File: config.mk
export PLATFORM = asap7
export DESIGN_NAME = reg_file
export DESIGN_NICKNAME = d
export VERILOG_FILES = /design/src/rtl/reg_file.sv
export SDC_FILE = /design/constraint.sdc
export NUM_CORES = 2
export LEC_CHECK = 0
export ABC_AREA = 0
export BUFFER_PORTS_ARGS = -buffer_cell BUFx2_ASAP7_75t_R
export CAP_MARGIN = 25
export CORE_MARGIN = 1
export CORE_UTILIZATION = 33
export CORNER = BC
export DETAILED_ROUTE_END_ITERATION = 10
export PLACE_DENSITY = 0.51
export SLEW_MARGIN = 10
export SYNTH_ARGS = -nofsm -noshare
export SYNTH_HDL_FRONTEND = slang
export SYNTH_SLANG_ARGS = --single-unit
File: constraint.sdc
# times in ps, capacitances in fF
create_clock -name clk -period 155 [get_ports clk]
set_input_delay 7.75 -clock clk [delete_from_list [all_inputs] [get_ports clk]]
set_output_delay 7.75 -clock clk [all_outputs]
set_load 3 [all_outputs]
File: src/rtl/reg_file.sv
// reg_file: architectural register file for the multi-cycle MIPS core.
// 2^ADDR_WIDTH registers of DATA_WIDTH bits. Two combinational read ports,
// one write port on the rising clock edge. Register 0 is hardwired to zero.
// Optional macro REGFILE_BYPASS_EN: same-cycle forwarding from the write
// port to a read port whose address matches write_addr.
module reg_file #(
  parameter int DATA_WIDTH = 32,
  parameter int ADDR_WIDTH = 5
) (
  output logic [DATA_WIDTH-1:0] read_data_a,
  output logic [DATA_WIDTH-1:0] read_data_b,
  input  logic [DATA_WIDTH-1:0] write_data,
  input  logic [ADDR_WIDTH-1:0] read_addr_a,
  input  logic [ADDR_WIDTH-1:0] read_addr_b,
  input  logic [ADDR_WIDTH-1:0] write_addr,
  input  logic                  write_en,
  input  logic                  clk,
  input  logic                  reset_n
);

  localparam int DEPTH = 1 << ADDR_WIDTH;

  // Entry 0 is reset to zero and never written, so it is constant; the read
  // muxes also force zero for address 0 so no tool has to prove that.
  logic [DATA_WIDTH-1:0] r_regs [DEPTH];

  logic                  w_wr_ok;
  logic [DATA_WIDTH-1:0] w_stored_a;
  logic [DATA_WIDTH-1:0] w_stored_b;

  assign w_wr_ok = write_en && (write_addr != '0);

  // Register storage: async clear, write on rising edge when enabled and nonzero.
  always_ff @(posedge clk or negedge reset_n) begin
    if (!reset_n) begin
      for (int i = 0; i < DEPTH; i++) begin
        r_regs[i] <= '0;
      end
    end else if (w_wr_ok) begin
      r_regs[write_addr] <= write_data;
    end
  end

  // Stored-value read path, address 0 always returns zero.
  always_comb begin
    w_stored_a = '0;
    w_stored_b = '0;
    if (read_addr_a != '0) w_stored_a = r_regs[read_addr_a];
    if (read_addr_b != '0) w_stored_b = r_regs[read_addr_b];
  end

`ifdef REGFILE_BYPASS_EN
  logic w_byp_a;
  logic w_byp_b;

  // Forwarding is suppressed in reset so outputs track the cleared storage.
  assign w_byp_a = reset_n && w_wr_ok && (read_addr_a == write_addr);
  assign w_byp_b = reset_n && w_wr_ok && (read_addr_b == write_addr);

  assign read_data_a = w_byp_a ? write_data : w_stored_a;
  assign read_data_b = w_byp_b ? write_data : w_stored_b;
`else
  assign read_data_a = w_stored_a;
  assign read_data_b = w_stored_b;
`endif

endmodule

==> metrics.yaml <==
finish:
  final_area_sq_um: 1150
  stdcell_count: 9842
  layout.nets: 9263
  multiInputGateArea_sq_um: 463
  reg_top3: "r_regs: 992 flops"
  diodes: 0
  largest_register_ffs: 992
  area_delta_synth_final_pct: 25.8
  drive_above_1_share_pct: 35.1
  nFillCells: 13600
  largest_register: "r_regs"
  seq_area_sq_um: 376
route:
  final_antenna_net_count: 0
  wl_mm: 32.9
  vias: 79300
  firstDrtPassIters: 6
  drc: 0
  drtIter0Drc: 2155
  wl_per_cell_microns: 3.35
  vias_per_cell: 8.06
logic_synthesis:
  ys_ff_latch: 992
  synthTopCellsByArea: "DFFASRHQNx1 (41%), AO21x1 (12%), NOR2x1 (9.4%)"
  synthCells: 6874
  synth_top_area_cell: "DFFASRHQNx1"
  syn_area_sq_um: 914
  synth_top_area_share_pct: 41.1
  synth_area_per_cell_sq_um: 0.133
  ys_seq_area_share_pct: 41.1
  yosysUniqueCellTypes: 26
  ys_warn_count: 1
  async_flop_share_pct: 100
  synthFlopType: "DFFASRHQNx1"
setup_path:
  critical_path_required_ps: 147
  worst-endpoint-arrival_ps: 266
  cp-end-kind: "output pin"
  crit_type: "reg2out"
  cp-start-kind: "register"
  critical_path.max_fanout: 3
  r2r_cells: 5
sta:
  relSlewSlack_pct: 45.1
  timing.hold.ws_ps: 15.4
  rsz0062_at_grt: "yes"
  setup_viol: 64
  fin_skew_ps: 0
  slew_violations: 0
  post-route-period-util_pct: 177
  fmax_mhz: 3650
  fin_crit_ps: 274
  tightest_slew_ps: 176
  layout_setup_ws_ps: -119
  finalHoldViolCount: 0
die:
  ios: 114
  die_w_microns: 54.6
  fp-row-count: 194
  start_util_pct: 33.2
  die_y_microns: 54.6
  core_sq_um: 2750
  die-area_sq_um: 2980
run_status:
  status: "finished with violations"
  violations: "negative setup slack"
cts:
  clk_pin_slew_ps: 15
  numCtsBuffers: 55
  clkLatencyLatePin_ps: 77
  clockBufferDepth: 3
  cts_root_buf: "BUFx16f"
  cts_tree: "done"
  cts_num_sinks: 992
  htree_levels: 2
run:
  maxCapViolCount: 0
power_and_ir_drop:
  ir_worst_vdd_mv: 15.5
  p_per_area_nw_per_um2: 33100
  p_leak_nw: 629
placed_design:
  placed_cells: 9490
  port_buffers: 113
  gp_congestion: 0.616
  hpwl_mm: 23.7
  placed_area_sq_um: 1100
global_route:
  grt_max_degree: 57
  grt_use_total_pct: 12.8
  overflow: 0
  grt_pass1_wl_mm: 45.6
  grt_pass1_vias: 66400
worst_hold_path:
  hold_path_class: "in2async"
==> report_power, final <==
part | switching, mW | leakage, nW | total, mW | internal [mW]
Clock | 3.72 | 30.9 | 9.44 | 5.72
Combinational | 6.04 | 478 | 14.7 | 8.69
Sequential | 2.04 | 119 | 13.9 | 11.9
==> layout make-up <==
cell class / count / share of cell area [%]
multi-input combinational: 4722 / 40.3
sequential: 992 / 32.7
timing repair buffer: 2012 / 17.4
tie: 992 / 3.77
clock buffer: 88 / 2.57
inverter: 438 / 1.68
tap: 584 / 1.48
clock inverter: 14 / 0.104
==> synthesized netlist by cell type, drive strengths merged, types with 4 or more instances <==
master     number
OA21           50
BUF           721
AO21         1283
AOI21          10
OAI21          50
AND4            4
OA31           50
AO221         122
AOI221         72
OA22           14
INV           438
AO31           14
OA33           28
DFFASRHQN     992
OA211         704
AND2          230
AND3          153
NOR2          980
NAND2         704
OR3           236
OR2            18
==> kinds of logic after synthesis <==
kind of cell / count (synthesis) / synth area share (%)
and+or+nand+nor: 2325 / 22.3
DFF: 992 / 41.1
other: 1 / 0.00479
buffers and inverters: 1159 / 8.23
AOI/OAI and AO/OA: 2397 / 28.4
==> final timing paths <==
| check | from | end | slack [ps] |
|---|---|---|---|
| max | r_regs[651] | read_data_b[11] | -119 |
| min | reset_n | r_regs[48] | 15 |
| max reg2reg | r_regs[879] | r_regs[879] | 39 |
| min reg2reg | r_regs[631] | r_regs[631] | 51 |
| max in group asynchronous | reset_n | r_regs[420] | 51 |
| min in group clk | write_data[17] | r_regs[913] | 16 |
==> stage by stage <==
step / utilization (%) / TNS (ps) / setup slack (ps) / total power, mW
floorplan: - / -315 / -2.58 / 23.2
global placement: 39.8 / -18952 / -77.8 / 28.1
detailed placement: 39.8 / -19452 / -77.0 / 28.1
CTS: 41.7 / -7825 / -134 / 38.0
global route: 41.8 / -7633 / -131 / 39.1
finish: 41.8 / -6864 / -119 / 38.1
==> worst max-delay path, cell delays in order (launching register included) <==
cell and delay [ps]:
DFFASRHQNx1 55, NAND2x1 8, OA211x2 27, OR3x1 19, OA211x2 27, OA31x2 26, BUFx6f 19
==> routing by layer <==
metal	up-vias	wire [microns]	GRT usage, %
M1	27200	-	-
M7	-	5	0
M3	5720	16500	27.1
M5	8	657	1.66
M2	46000	12000	30.3
M4	380	3800	3.22
M6	4	2	0
==> cells in the final DEF (no fill, tap or decap), types with 3 or more instances in the layout <==
cell	count
BUFx3	1321
AO21x1	1276
DFFASRHQNx1	992
TIEHIx1	992
NOR2x1	980
OA211x2	704
NAND2x1	702
BUFx6f	455
INVx1	430
BUFx2	237
OR3x1	236
AND2x2	230
AND3x1	151
AO221x1	120
AOI221x1	72
BUFx24	55
OA21x2	50
OAI21x1	50
OA31x2	50
OA33x2	28
OR2x2	18
BUFx8	15
AO31x2	14
OA22x2	14
BUFx12	12
AOI21x1	10
INVx3	7
AO21x2	7
INVx2	6
INVx4	6
BUFx16f	5
AND4x2	4
INVx5	3
==> repair_timing <==
item                                    in CTS  in global routing
endpoints found under the setup margin      64                 64
pin swaps                                  227                 66
gates resized for setup                    146                  6
endpoints found under the hold margin     1391                  0
hold buffers                               186                  0
setup buffers                               48                 16
Note: power is estimated with default switching activity, not from simulation.
